`src/rtl/mem_port_arbiter_pkg.sv`:
```
// Shared definitions for the memory-port arbiter: default widths, owner encoding, tracker entry.
// Latency: none (types and constants only).
// Backpressure: not applicable.
package mem_port_arbiter_pkg;

    localparam int ADDR_W_DEF     = 24;
    localparam int DATA_W_DEF     = 16;
    localparam int STARVE_MAX_DEF = 3;

    // Which requester a memory access belongs to
    typedef enum logic {
        OWN_IF = 1'b0,
        OWN_LS = 1'b1
    } owner_e;

    // One stage of the in-flight read tracker
    typedef struct packed {
        logic   vld;
        owner_e own;
    } trk_t;

endpackage

```
`src/rtl/mem_port_arbiter_prio.sv`:
```
// Fixed-priority grant for load/store over fetch, with an anti-starvation override for fetch.
// Latency: purely combinational, grants in the same cycle as the requests.
// Backpressure: a requester that is not granted simply keeps its request high.
module mem_arb_prio #(
    parameter int STARVE_MAX = 3,
    parameter int CNT_W      = 2
) (
    input  logic             if_req,
    input  logic             ls_req,
    input  logic [CNT_W-1:0] starve_cnt,
    output logic             if_gnt,
    output logic             ls_gnt
);

    // Load/store wins unless fetch has already waited STARVE_MAX load/store grants
    always_comb begin
        ls_gnt = ls_req && !(if_req && (starve_cnt == CNT_W'(STARVE_MAX)));
        if_gnt = if_req && !ls_gnt;
    end

endmodule

```
`src/rtl/mem_port_arbiter.sv`:
```
// Arbitrates fetch and load/store onto one registered memory port and routes read data back.
// Latency: grant same cycle, memory port N+1, rvalid/rdata N+2 for a read granted in N.
// Backpressure: ungranted requests wait; one grant per cycle, reads fully pipelined.
module mem_port_arbiter
    import mem_port_arbiter_pkg::*;
#(
    parameter int ADDR_W     = ADDR_W_DEF,
    parameter int DATA_W     = DATA_W_DEF,
    parameter int STARVE_MAX = STARVE_MAX_DEF
) (
    input  logic              clk,
    input  logic              rst_n,
    input  logic              if_req,
    input  logic [ADDR_W-1:0] if_addr,
    output logic              if_gnt,
    output logic              if_rvalid,
    output logic [DATA_W-1:0] if_rdata,
    input  logic              ls_req,
    input  logic              ls_we,
    input  logic [ADDR_W-1:0] ls_addr,
    input  logic [DATA_W-1:0] ls_wdata,
    output logic              ls_gnt,
    output logic              ls_rvalid,
    output logic [DATA_W-1:0] ls_rdata,
    output logic [ADDR_W-1:0] Address,
    output logic [DATA_W-1:0] WriteData,
    output logic              WriteEnable,
    input  logic [DATA_W-1:0] ReadData
);

    localparam int CNT_W = (STARVE_MAX < 1) ? 1 : $clog2(STARVE_MAX + 1);

    logic [CNT_W-1:0]  starve_cnt_q, starve_cnt_d;
    logic [ADDR_W-1:0] addr_q, addr_d;
    logic [DATA_W-1:0] wdata_q, wdata_d;
    logic              we_q, we_d;
    trk_t              trk0_q, trk0_d;
    trk_t              trk1_q, trk1_d;
    logic [DATA_W-1:0] if_rdata_q, if_rdata_d;
    logic [DATA_W-1:0] ls_rdata_q, ls_rdata_d;
    logic              if_gnt_raw, ls_gnt_raw;

    mem_arb_prio #(
        .STARVE_MAX (STARVE_MAX),
        .CNT_W      (CNT_W)
    ) u_prio (
        .if_req     (if_req),
        .ls_req     (ls_req),
        .starve_cnt (starve_cnt_q),
        .if_gnt     (if_gnt_raw),
        .ls_gnt     (ls_gnt_raw)
    );

    // Grants are combinational but must stay low while reset is held
    assign if_gnt = if_gnt_raw & rst_n;
    assign ls_gnt = ls_gnt_raw & rst_n;

    // Next-state: starvation counter, memory port, read tracker and per-owner read data
    always_comb begin
        starve_cnt_d = starve_cnt_q;
        if (!if_req || if_gnt) begin
            starve_cnt_d = '0;
        end else if (ls_gnt && (starve_cnt_q != CNT_W'(STARVE_MAX))) begin
            starve_cnt_d = starve_cnt_q + 1'b1;
        end

        addr_d  = addr_q;
        wdata_d = wdata_q;
        we_d    = 1'b0;
        if (if_gnt) begin
            addr_d = if_addr;
        end else if (ls_gnt) begin
            addr_d  = ls_addr;
            wdata_d = ls_wdata;
            we_d    = ls_we;
        end

        // Stage 0 marks a read on the port this cycle; stage 1 lines up with rvalid
        trk0_d.vld = if_gnt || (ls_gnt && !ls_we);
        trk0_d.own = ls_gnt ? OWN_LS : OWN_IF;
        trk1_d     = trk0_q;

        // ReadData belongs to the read that stage 0 describes; only its owner updates
        if_rdata_d = if_rdata_q;
        ls_rdata_d = ls_rdata_q;
        if (trk0_q.vld && (trk0_q.own == OWN_IF)) begin
            if_rdata_d = ReadData;
        end
        if (trk0_q.vld && (trk0_q.own == OWN_LS)) begin
            ls_rdata_d = ReadData;
        end
    end

    // State registers; reset discards any reads still in flight
    always_ff @(posedge clk or negedge rst_n) begin
        if (!rst_n) begin
            starve_cnt_q <= '0;
            addr_q       <= '0;
            wdata_q      <= '0;
            we_q         <= 1'b0;
            trk0_q       <= '{vld: 1'b0, own: OWN_IF};
            trk1_q       <= '{vld: 1'b0, own: OWN_IF};
            if_rdata_q   <= '0;
            ls_rdata_q   <= '0;
        end else begin
            starve_cnt_q <= starve_cnt_d;
            addr_q       <= addr_d;
            wdata_q      <= wdata_d;
            we_q         <= we_d;
            trk0_q       <= trk0_d;
            trk1_q       <= trk1_d;
            if_rdata_q   <= if_rdata_d;
            ls_rdata_q   <= ls_rdata_d;
        end
    end

    assign Address     = addr_q;
    assign WriteData   = wdata_q;
    assign WriteEnable = we_q;
    assign if_rvalid   = trk1_q.vld && (trk1_q.own == OWN_IF);
    assign ls_rvalid   = trk1_q.vld && (trk1_q.own == OWN_LS);
    assign if_rdata    = if_rdata_q;
    assign ls_rdata    = ls_rdata_q;

endmodule
```
`config.mk`:
```
export PLATFORM = ihp-sg13g2
export DESIGN_NAME = mem_port_arbiter
export DESIGN_NICKNAME = d
export VERILOG_FILES = /design/src/rtl/mem_port_arbiter_pkg.sv /design/src/rtl/mem_port_arbiter_prio.sv /design/src/rtl/mem_port_arbiter.sv
export SDC_FILE = /design/constraint.sdc
export NUM_CORES = 1
export LEC_CHECK = 0
export BUFFER_PORTS_ARGS = -buffer_cell sg13g2_buf_4
export CAP_MARGIN = 20
export CORE_UTILIZATION = 40
export CTS_CLUSTER_DIAMETER = 40
export DETAILED_ROUTE_END_ITERATION = 8
export HOLD_SLACK_MARGIN = 0.06
export PLACE_DENSITY = 0.72
export SYNTH_ARGS = -nofsm -noshare
export SYNTH_HDL_FRONTEND = slang
export SYNTH_SLANG_ARGS = --single-unit
```
`constraint.sdc`:
```
create_clock -name clk -period 3 [get_ports clk]
set_clock_uncertainty 0.05 [all_clocks]
set_input_delay 0.45 -clock clk [delete_from_list [all_inputs] [get_ports clk]]
set_output_delay 0.45 -clock clk [all_outputs]
set_load 0.1 [all_outputs]
```
* Word level (Yosys, flattened, before mapping)
Cells that the tools add are included.
Storage, ports and cells: memories 0, latch bits 0, bits in registers 79, ROM bits 0, memory bits (writable) 0, logic and storage cells 43
Operators by class: reductions and logical operators 18, muxes and demuxes 7, add/sub/neg operators 1, equality and inequality tests 2, bitwise operators 5, div/mod/pow operators 0, $mul 0, shift operators 0, $lt $le $gt $ge 0
Operator list (count):
- $mux 24 | 2
- $logic_and 1x1->1 | 9
- $logic_not 1->1 | 4
- $mux 2 | 2
- $reduce_bool 2->1 | 2
- $mux 1 | 3
- $not 1->1 | 3
- $add 2x1->2 const B | 1
- $and 1x1->1 | 2
- $eq 2x2->1 const B | 1
- $logic_or 1x1->1 | 2
- $ne 2x2->1 const B | 1
- $reduce_and 2->1 | 1

* Longest topological paths before layout
Gate-level depths: netlist (run 1).
word-level depth 9, gate-level depth with buffers 6

* Hierarchy
A second synthesis (run 1) with hierarchy kept.
Unflattened totals: cells, all modules 264, area, all modules 5947.6 µm²
Modules (own cells, without submodules):
- mem_port_arbiter | times used 1, area each 5907.7 µm², sequential area each 3870.1 µm², cells an instance 259
- mem_arb_prio | times used 1, area each 39.9 µm², sequential area each 0.0 µm², cells an instance 5

* Least setup slack after synthesis (run 1)
OpenSTA, ideal clock, no wires.
path type input port to output port, from input port ls_req, to output port if_gnt, data arrival time 1174 ps, path slack 1326 ps, data required time 2500 ps, stages on the path 5, path buffers 3, path through buf_2 a21o_1 buf_2 buf_2 inv_1
On the way: cells in the longest elaborated chain, start to end 4
RTL lines:
- start: declaration | RTL line mem_port_arbiter.sv:18 | input logic ls_req,
- $logic_and 1x1->1 | RTL line mem_port_arbiter_prio.sv:17 | ls_gnt = ls_req && !(if_req && (starve_cnt == CNT_W'(STARVE_MAX)));
- $logic_not 1->1 | RTL line mem_port_arbiter_prio.sv:18 | if_gnt = if_req && !ls_gnt;
- $logic_and 1x1->1 | RTL line mem_port_arbiter_prio.sv:18
- $and 1x1->1 | RTL line mem_port_arbiter.sv:55 | assign if_gnt = if_gnt_raw & rst_n;
- end: declaration | RTL line mem_port_arbiter.sv:15 | output logic if_gnt,
No other way between the ends.

* Final worst setup path (run 1)
from register starve_cnt_q[0], to output port ls_gnt
On the way: cells in the longest elaborated chain, start to end 5
RTL lines:
- start: declaration | RTL line mem_port_arbiter.sv:33 | logic [CNT_W-1:0] starve_cnt_q, starve_cnt_d;
- start signal: assignment | RTL line mem_port_arbiter.sv:106 | starve_cnt_q <= starve_cnt_d;
- $eq 2x2->1 | RTL line mem_port_arbiter_prio.sv:17
- $logic_and 1x1->1 | RTL line mem_port_arbiter_prio.sv:17
- $logic_not 1->1 | RTL line mem_port_arbiter_prio.sv:17
- $logic_and 1x1->1 | RTL line mem_port_arbiter_prio.sv:17
- $and 1x1->1 | RTL line mem_port_arbiter.sv:56 | assign ls_gnt = ls_gnt_raw & rst_n;
- end: declaration | RTL line mem_port_arbiter.sv:22 | output logic ls_gnt,
No other way between the ends.

==> qor.txt, run 1 <==
Status: complete, but fails checks
GPL Wtd Cong: 0.575
Hold Path Depth: 0
Logic pwr share: 30.7%
Reg power frac: 49.8%
Cell Count, Final, Fillers Out: 460
Post-CTS Setup Inserts: 0
Full die area: 0.0250 sq mm
Net count, final: 546
Post-synth top area share: 63.9%
Cell count after synthesis: 264
R2R depth: 5
Post-route cell area: 0.00886 sq mm
Top cells by area, synth: dfrbpq_1 (64%), mux2_1 (15%), and3_1 (5.0%), a22oi_1 (4.3%), o21ai_1 (3.9%)
Core Footprint: 0.0148 sq mm
CTS tree: built
Tmin final: 1.74 ns
Yosys top cell by area: dfrbpq_1
GR Util All Layers: 7.66%
Syn Nets: 349
Cell variety after synth: 16
RSZ-0062 raised after global routing: no
Dpl cells: 442
Setup TNS Final: 0 ns
Cell Area, Synth: 0.00605 sq mm
P_int: 2.35 mW
Vias in the first global route: 3006
Placement Rows: 32
Post-synthesis sequential area ratio: 63.9%
Worst vdd ir: 6.46 mV
Yosys reg bits: 79
Starting Density: 40.9%
Syn-to-layout area delta: 46.4%
Drt pass-1 iters: 4
Failing checks: fanout limit
Drt wl/cell: 30.7 um
Yosys warns: 1
CTS Root Cell: buf_4
First-pass GRT wire length: 21.2 mm
Placed inst area: 0.00846 sq mm
Largest net degree at the start of global routing: 17
Final hold violation count: 0
Remaining global-route overflow: 0
Tightest Pin Transition: 0.320 ns
WHS: 0.166 ns
Pleak: 454 nW
Layout cell share with drive strength beyond 1: 38.9%
Cts hold-fix bufs: 0
IO Count: 162
Pwr per Cell Area: 384 mW/mm^2
Worst slew margin: 87.3%
Max-fanout violation count: 1
Largest fanout on the critical path: 7
Pre-CTS setup slack: 1.24 ns
Worst Path Required: 2.50 ns
CTS clk-pin slew, worst paths: 0.03 ns
Number of fillers in the final layout: 739
Crit path launch type: flop
Initial antenna violation count: 0
Synthesized area per cell: 22.9 sq um
Clk sink count: 79
Worst skew pair latency: 0.33 ns
Die width: 158 um
Crit end category: output port
DRC viols: 0
Final setup viols: 0
Ratio of final minimum period to clock period: 58.0%
Final core utilization: 59.9%
# port buffers: 161
Hold Crit Class: flop to flop
Psw: 1.06 mW
Worst EP arrival: 1.24 ns
Net switching fraction of the power: 31.0%
Total CTS buffers: 17
Vias per cell: 5.81
Max Root-Sink Buffers: 2
Vias after detailed routing: 2671
# diodes: 0
WL final: 14.1 mm
Tap Count: 0
Clock share of power: 19.5%
Initial DRC Count: 144
# resized after CTS: 0
Die height: 158 um
Crit Path Category: flop to output port
FMAX: 575 MHz
Antenna-violating nets left: 0
PnR worst setup slack: 1.26 ns
Final total power: 3.40 mW
Final slew viol count: 0
Max-Cap Viols: 0
Hpwl dp: 11.8 mm
H-tree levels: 4
-- state kept, by name, indices dropped and copies added, names as in the netlist --
name	count
Address	24
trk1_q	2
trk0_q	2
WriteEnable	1
starve_cnt_q	2
if_rdata	16
ls_rdata	16
WriteData	16
-- worst paths after layout --
check | slack, ns | end | from
worst min register to register | 0.17 | trk1_q[1] | trk0_q[1]
max in group asynchronous | 1.83 | Address[9] | rst_n
worst max register to register | 1.70 | WriteData[8] | starve_cnt_q[0]
min in group asynchronous | 0.28 | ls_rdata[5] | rst_n
worst min-delay path | 0.17 | trk1_q[1] | trk0_q[1]
worst max-delay path | 1.26 | ls_gnt | starve_cnt_q[0]
-- power groups by stage --
stage,sequential [mW],clock [mW],combinational [mW]
global placement,1.71,0,1.05
global route,1.71,0.720,1.08
detailed placement,1.71,0,1.05
CTS,1.70,0.681,1.05
floorplan,2.28,0,0.136
finish,1.70,0.664,1.04
-- critical path, cell delays in order, from the launching register on --
cell and delay, ns:
dfrbpq_1 0.23, nand3_1 0.28, nand3_1 0.19, inv_4 0.07
buf_4 0.15
-- cell usage after synthesis --
cell	n
dfrbpq_1	79
mux2_1	49
o21ai_1	26
inv_1	25
a22oi_1	24
and3_1	24
buf_2	10
buf_1	7
nor2b_1	6
and2_1	4
nand2_1	3
buf_8	2
nand3_1	2
a21o_1	1
a221oi_1	1
inv_4	1
-- cell usage in the layout (no fill, tap or decap) --
| cell | count |
|---|---|
| buf_4 | 162 |
| a221oi_1 | 1 |
| mux2_1 | 49 |
| and2_1 | 4 |
| nor2b_1 | 6 |
| o21ai_1 | 26 |
| a22oi_1 | 24 |
| inv_1 | 26 |
| inv_4 | 1 |
| nand3_1 | 2 |
| buf_8 | 16 |
| and3_1 | 24 |
| buf_1 | 36 |
| dfrbpq_1 | 79 |
| a21o_1 | 1 |
| nand2_1 | 3 |
-- logic make-up (layout without fill, tap and decap cells) --
kind of cell           Yosys count  count (layout)  share of synthesized area [%]
AO/OA/AOI/OAI                   52              52                           8.65
buffers and inverters           45             241                           5.54
flip-flops                      79              79                           63.9
multiplexers                    49              49                           14.7
AND/OR/NAND/NOR                 39              39                           7.19
-- final cells by class --
cell class / count / area [sq um] / area share (%)
flip-flops and latches: 79 / 3870 / 43.7
repair buffers: 197 / 2600 / 29.3
multi-input cells: 140 / 1850 / 20.9
clock buffers: 17 / 392 / 4.42
inverters: 26 / 147 / 1.66
clock inverters: 1 / 5.44 / 0.0614
-- per-layer routing --
metal	GRT usage [%]	wire length [um]
Metal4	0	112
Metal2	18.4	7380
Metal5	0	0
Metal3	12.8	6640
Power figures use the tool's default switching activity.
==> run 2, diff against run 1 <==
==> constraint.sdc (replaced) <==
create_clock -name clk -period 1.7 [get_ports clk]
set_clock_uncertainty 0.05 [all_clocks]
set_input_delay 0.255 -clock clk [delete_from_list [all_inputs] [get_ports clk]]
set_output_delay 0.255 -clock clk [all_outputs]
set_load 0.1 [all_outputs]
==> run 2 against run 1 <==
The flow still finishes with violations (fanout limit). Die area is the same. Clock power increased by 76%. Hold slack got worse by 0.034 ns. Combinational power increased by 86%. Critical path depth is 2 higher. Global-route usage is 0.13 points higher. Routed wire length increased by 2.7%. Critical path type is now primary input to output port. Critical endpoint unchanged.
==> qor.txt, run 2 (synthesized netlist as in run 1, its figures left out) <==
Status: complete, but fails checks
Failing checks: fanout limit
Vias in the first global route: 3099
Logic pwr share: 31.7%
Hold Crit Class: primary input to flop
Hpwl dp: 11.5 mm
H-tree levels: 4
Metal2 Wirelength: 7.78 mm
Final hold violation count: 0
Final total power: 6.10 mW
GR Util All Layers: 7.79%
Pwr per Cell Area: 621 mW/mm^2
DRC viols: 0
Final slew viol count: 0
Largest net degree at the start of global routing: 17
Hold Path Depth: 3
Worst skew pair latency: 0.33 ns
Initial DRC Count: 148
Full die area: 0.0250 sq mm
Worst EP arrival: 1.26 ns
Number of flip-flops under the largest register name: 24
CTS tree: built
Max Root-Sink Buffers: 2
Net count, final: 604
Tightest Pin Transition: 0.268 ns
CTS Root Cell: buf_4
Antenna-violating nets left: 0
Post-CTS Setup Inserts: 0
Delay of the slowest critical-path stage: 0.36 ns
Post-route cell area: 0.00981 sq mm
Remaining global-route overflow: 0
Die height: 158 um
Tmin final: 1.57 ns
Reg power frac: 49.1%
Clk sink count: 79
Layout cell share with drive strength beyond 1: 34.9%
IO Count: 162
Die width: 158 um
PnR worst setup slack: 0.133 ns
Psw: 1.88 mW
Commonest non-fill, non-tap cell in the layout: buf_4
Worst vdd ir: 7.53 mV
Pleak: 421 nW
Crit end category: output port
Placement Rows: 32
Vias after detailed routing: 2818
Net switching fraction of the power: 30.8%
# diodes: 0
DR WL Metal4: 186 um
Setup TNS Final: 0 ns
Syn-to-layout area delta: 62.1%
Placed inst area: 0.00847 sq mm
Starting Density: 40.9%
Top cell family by delay on the critical path: buffers and inverters
WP depth: 6
WL final: 14.5 mm
Ratio of final minimum period to clock period: 92.1%
Total CTS buffers: 17
GPL Wtd Cong: 0.570
Core Footprint: 0.0148 sq mm
Most frequent cells in the layout: buf_4 (162), dfrbpq_1 (79), dlygate4sd3_1 (58)
Largest fanout on the critical path: 7
Worst Path Required: 1.39 ns
Final setup viols: 0
# resized after CTS: 0
P_int: 4.21 mW
Tap Count: 0
# port buffers: 161
Max-fanout violation count: 1
Crit path launch type: primary input
Drt wl/cell: 28.0 um
Clock share of power: 19.2%
Slowest cell on crit path: dlygate4sd3_1
FMAX: 638 MHz
Vias per cell: 5.44
Worst slew margin: 89.3%
Dpl cells: 442
R2R depth: 5
Crit-path cells: dlygate4sd3_1 > buf_4 > nand3_1 > nand3_1 > inv_4 > buf_4
Drt pass-1 iters: 4
Metal3 wire len: 6.55 mm
Cell Count, Final, Fillers Out: 518
First-pass GRT wire length: 21.5 mm
CTS clk-pin slew, worst paths: 0.03 ns
RSZ-0062 raised after global routing: no
Pre-CTS setup slack: 0.403 ns
Initial antenna violation count: 0
Worst Path Buf+Inv: 4
Max-Cap Viols: 0
Crit Path Category: primary input to output port
-- run 2: cell types whose count changed in the layout (fill, tap and decap cells not counted) --
cell           before  now
buf_1              36   34
buf_2               0    2
dlygate4sd3_1       0   58
-- run 2: power groups by stage --
stage	Combinational, mW	Clock (mW)	Sequential, mW
2_1_floorplan	0.239	0	4.02
3_3_place_gp	1.84	0	3.01
3_5_place_dp	1.86	0	3.01
4_1_cts	1.92	1.19	2.99
5_1_grt	2.00	1.27	3.01
6_report	1.93	1.17	2.99
-- run 2: cell type report --
| type | instances | area (sq um) |
|---|---|---|
| fill | 643 | 4990 |
| inverter | 26 | 147 |
| clock buffer | 17 | 392 |
| multi-input combinational | 140 | 1850 |
| clock inverter | 1 | 5.44 |
| sequential | 79 | 3870 |
| timing repair buffer | 255 | 3550 |
-- run 2: final timing paths --
kind,start,end,slack (ns)
worst max register to register,starve_cnt_q[0],WriteData[9],0.51
worst min-delay path,rst_n,trk0_q[0],0.13
worst min register to register,trk0_q[1],trk1_q[1],0.17
min in group asynchronous,rst_n,Address[11],0.22
max in group asynchronous,rst_n,WriteData[6],0.85
worst max-delay path,if_req,ls_gnt,0.13
-- run 2: through the flow --
stage,hold slack (ns),util (%)
after floorplan,0.151,-
after global placement,0.157,57.2
after detailed placement,0.162,57.2
after CTS,0.0603,64.7
after global routing,0.122,66.3
final,0.132,66.3
-- run 2: worst register-to-register path: cells and delay by family (launching register included) --
family,cells,stage delay [ns]
buffers and inverters,2,0.30
DFF,1,0.21
muxes,1,0.21
and+or+nand+nor,2,0.32
-- run 2: layer usage --
layer	part of all wire, %	track usage [%]	vias to the layer above
Metal4	1.3	0.110	0
Metal1	-	-	1500
Metal3	45	12.7	37
Metal5	0	0	-
Metal2	54	19.1	1281
-- run 2: timing repair --
action,CTS,global route
endpoints found under the setup margin,0,0
hold buffers,44,14
endpoints found under the hold margin,47,26
==> run 3, diff against run 2 <==
--- a/config.mk
+++ b/config.mk
@@ -7,6 +7,7 @@
 export LEC_CHECK = 0
 export BUFFER_PORTS_ARGS = -buffer_cell sg13g2_buf_4
 export CAP_MARGIN = 20
+export CORE_ASPECT_RATIO = 0.8
 export CORE_UTILIZATION = 40
 export CTS_CLUSTER_DIAMETER = 40
 export DETAILED_ROUTE_END_ITERATION = 8
==> run 3 against run 2 <==
The flow still finishes with violations (fanout limit). Utilization rose by 1.4 points. Non-clock buffer count up 1. Worst setup slack improved by 0.026 ns. Largest cell class unchanged.
==> qor.txt, run 3 (synthesized netlist as in run 1, its figures left out) <==
Pleak: 399 nW
Tmin final: 1.54 ns
Net count, final: 605
Vias after detailed routing: 2835
Logic pwr share: 31.8%
CTS Root Cell: buf_4
Pre-CTS setup slack: 0.371 ns
Tightest Pin Transition: 0.416 ns
Worst vdd ir: 5.80 mV
Final slew viol count: 0
Cell Count, Final, Fillers Out: 519
Slowest cell on crit path: dlygate4sd3_1
Top cell family by delay on the critical path: buffers and inverters
Initial DRC Count: 112
# diodes: 0
R2R depth: 7
RSZ-0062 raised after global routing: no
P_int: 4.21 mW
# port buffers: 161
IO Count: 162
Full die area: 0.0250 sq mm
Status: complete, but fails checks
FMAX: 649 MHz
Initial antenna violation count: 0
Placement Rows: 28
Worst skew pair latency: 0.32 ns
Final hold violation count: 0
Layout cell share with drive strength beyond 1: 35.3%
Core Footprint: 0.0145 sq mm
Antenna-violating nets left: 0
Syn-to-layout area delta: 62.3%
# resized after CTS: 0
Clock share of power: 19.2%
Max-Cap Viols: 0
Final total power: 6.11 mW
Final setup viols: 0
Hold Crit Class: primary input to flop
GPL Wtd Cong: 0.538
Max-fanout violation count: 1
Hpwl dp: 11.6 mm
WP depth: 6
Delay of the slowest critical-path stage: 0.36 ns
Worst Path Required: 1.39 ns
Pwr per Cell Area: 621 mW/mm^2
Crit path launch type: primary input
Crit Path Category: primary input to output port
GR Util All Layers: 8.02%
Remaining global-route overflow: 0
First-pass GRT wire length: 22.2 mm
WL final: 15.3 mm
Most frequent cells in the layout: buf_4 (163), dfrbpq_1 (79), dlygate4sd3_1 (58)
Drt wl/cell: 29.5 um
Tap Count: 0
Number of fillers in the final layout: 647
Crit end category: output port
Crit-path cells: dlygate4sd3_1 > buf_4 > nand3_1 > nand3_1 > inv_4 > buf_4
Worst EP arrival: 1.24 ns
Drt pass-1 iters: 4
Seq. cell area: 0.00387 sq mm
Starting Density: 41.7%
CTS clk-pin slew, worst paths: 0.03 ns
CTS tree: built
Largest fanout on the critical path: 7
Max Root-Sink Buffers: 2
H-tree levels: 4
Failing checks: fanout limit
Total CTS buffers: 17
Multi-input gate area: 0.00185 sq mm
Hold Path Depth: 3
Largest net degree at the start of global routing: 17
Worst slew margin: 83.4%
Vias per cell: 5.46
Reg power frac: 49.0%
Ratio of final minimum period to clock period: 90.6%
Psw: 1.89 mW
Clk sink count: 79
Number of flip-flops under the largest register name: 24
Die width: 173 um
Setup TNS Final: 0 ns
DRC viols: 0
Worst Path Buf+Inv: 4
Dpl cells: 443
PnR worst setup slack: 0.160 ns
Net switching fraction of the power: 31.0%
Commonest non-fill, non-tap cell in the layout: buf_4
Vias in the first global route: 3105
Die height: 145 um
==> run 3: changes by cell type in the layout (fill, tap and decap cells not counted), sizes merged <==
| cell | delta |
|---|---|
| buf | +1 |
==> run 3: layer usage <==
metal	routed length [um]	GRT usage, %	up-vias
Metal3	7030	13.6	38
Metal4	196	0	0
Metal5	0	0	-
Metal2	8070	18.9	1296
Metal1	-	-	1501
==> run 3: stage by stage <==
step | hold WS (ns) | utilization, % | cell area, sq um
6_report | 0.0758 | 67.6 | 9830
5_1_grt | 0.0678 | 67.6 | 9830
4_1_cts | 0.0623 | 66.3 | 9630
3_5_place_dp | 0.155 | 58.4 | 8480
3_3_place_gp | 0.153 | 58.4 | 8480
2_1_floorplan | 0.151 | - | 6050
==> run 3: worst reg2reg max path, delay by kind of cell (launching register included) <==
family                 cells  stage delay, ns
flip-flops                 1            0.23
AND/OR/NAND/NOR            1            0.12
AO/OA/AOI/OAI              2            0.17
buffers and inverters      4            0.55
==> run 3: final timing paths <==
kind / start / to / slack [ns]
max: if_req / ls_gnt / 0.16
min: if_addr[18] / Address[18] / 0.08
max reg2reg: starve_cnt_q[0] / Address[12] / 0.44
min reg2reg: trk0_q[0] / trk1_q[0] / 0.16
max in group asynchronous: rst_n / if_rdata[4] / 0.38
min in group asynchronous: rst_n / Address[18] / 0.49
==> run 3: timing repair <==
action                                 4_1_cts  5_1_grt
endpoints found under the hold margin       51       20
setup buffers                                0        0
hold buffers                                46       12
==> run 3: power groups by stage <==
stage                     registers (mW)  logic [mW]  clock network, mW
final                               2.99        1.94               1.17
after global routing                3.02        2.00               1.29
after CTS                           2.99        1.93               1.21
after detailed placement            3.01        1.86                  0
after global placement              3.01        1.85                  0
after floorplan                     4.02       0.239                  0
==> run 3: area by class of cell <==
class | count | share of cell area [%]
inverters | 26 | 1.50
multi-input cells | 140 | 18.8
clock buffers | 17 | 3.99
clock inverters | 1 | 0.0554
flip-flops and latches | 79 | 39.4
repair buffers | 256 | 36.3
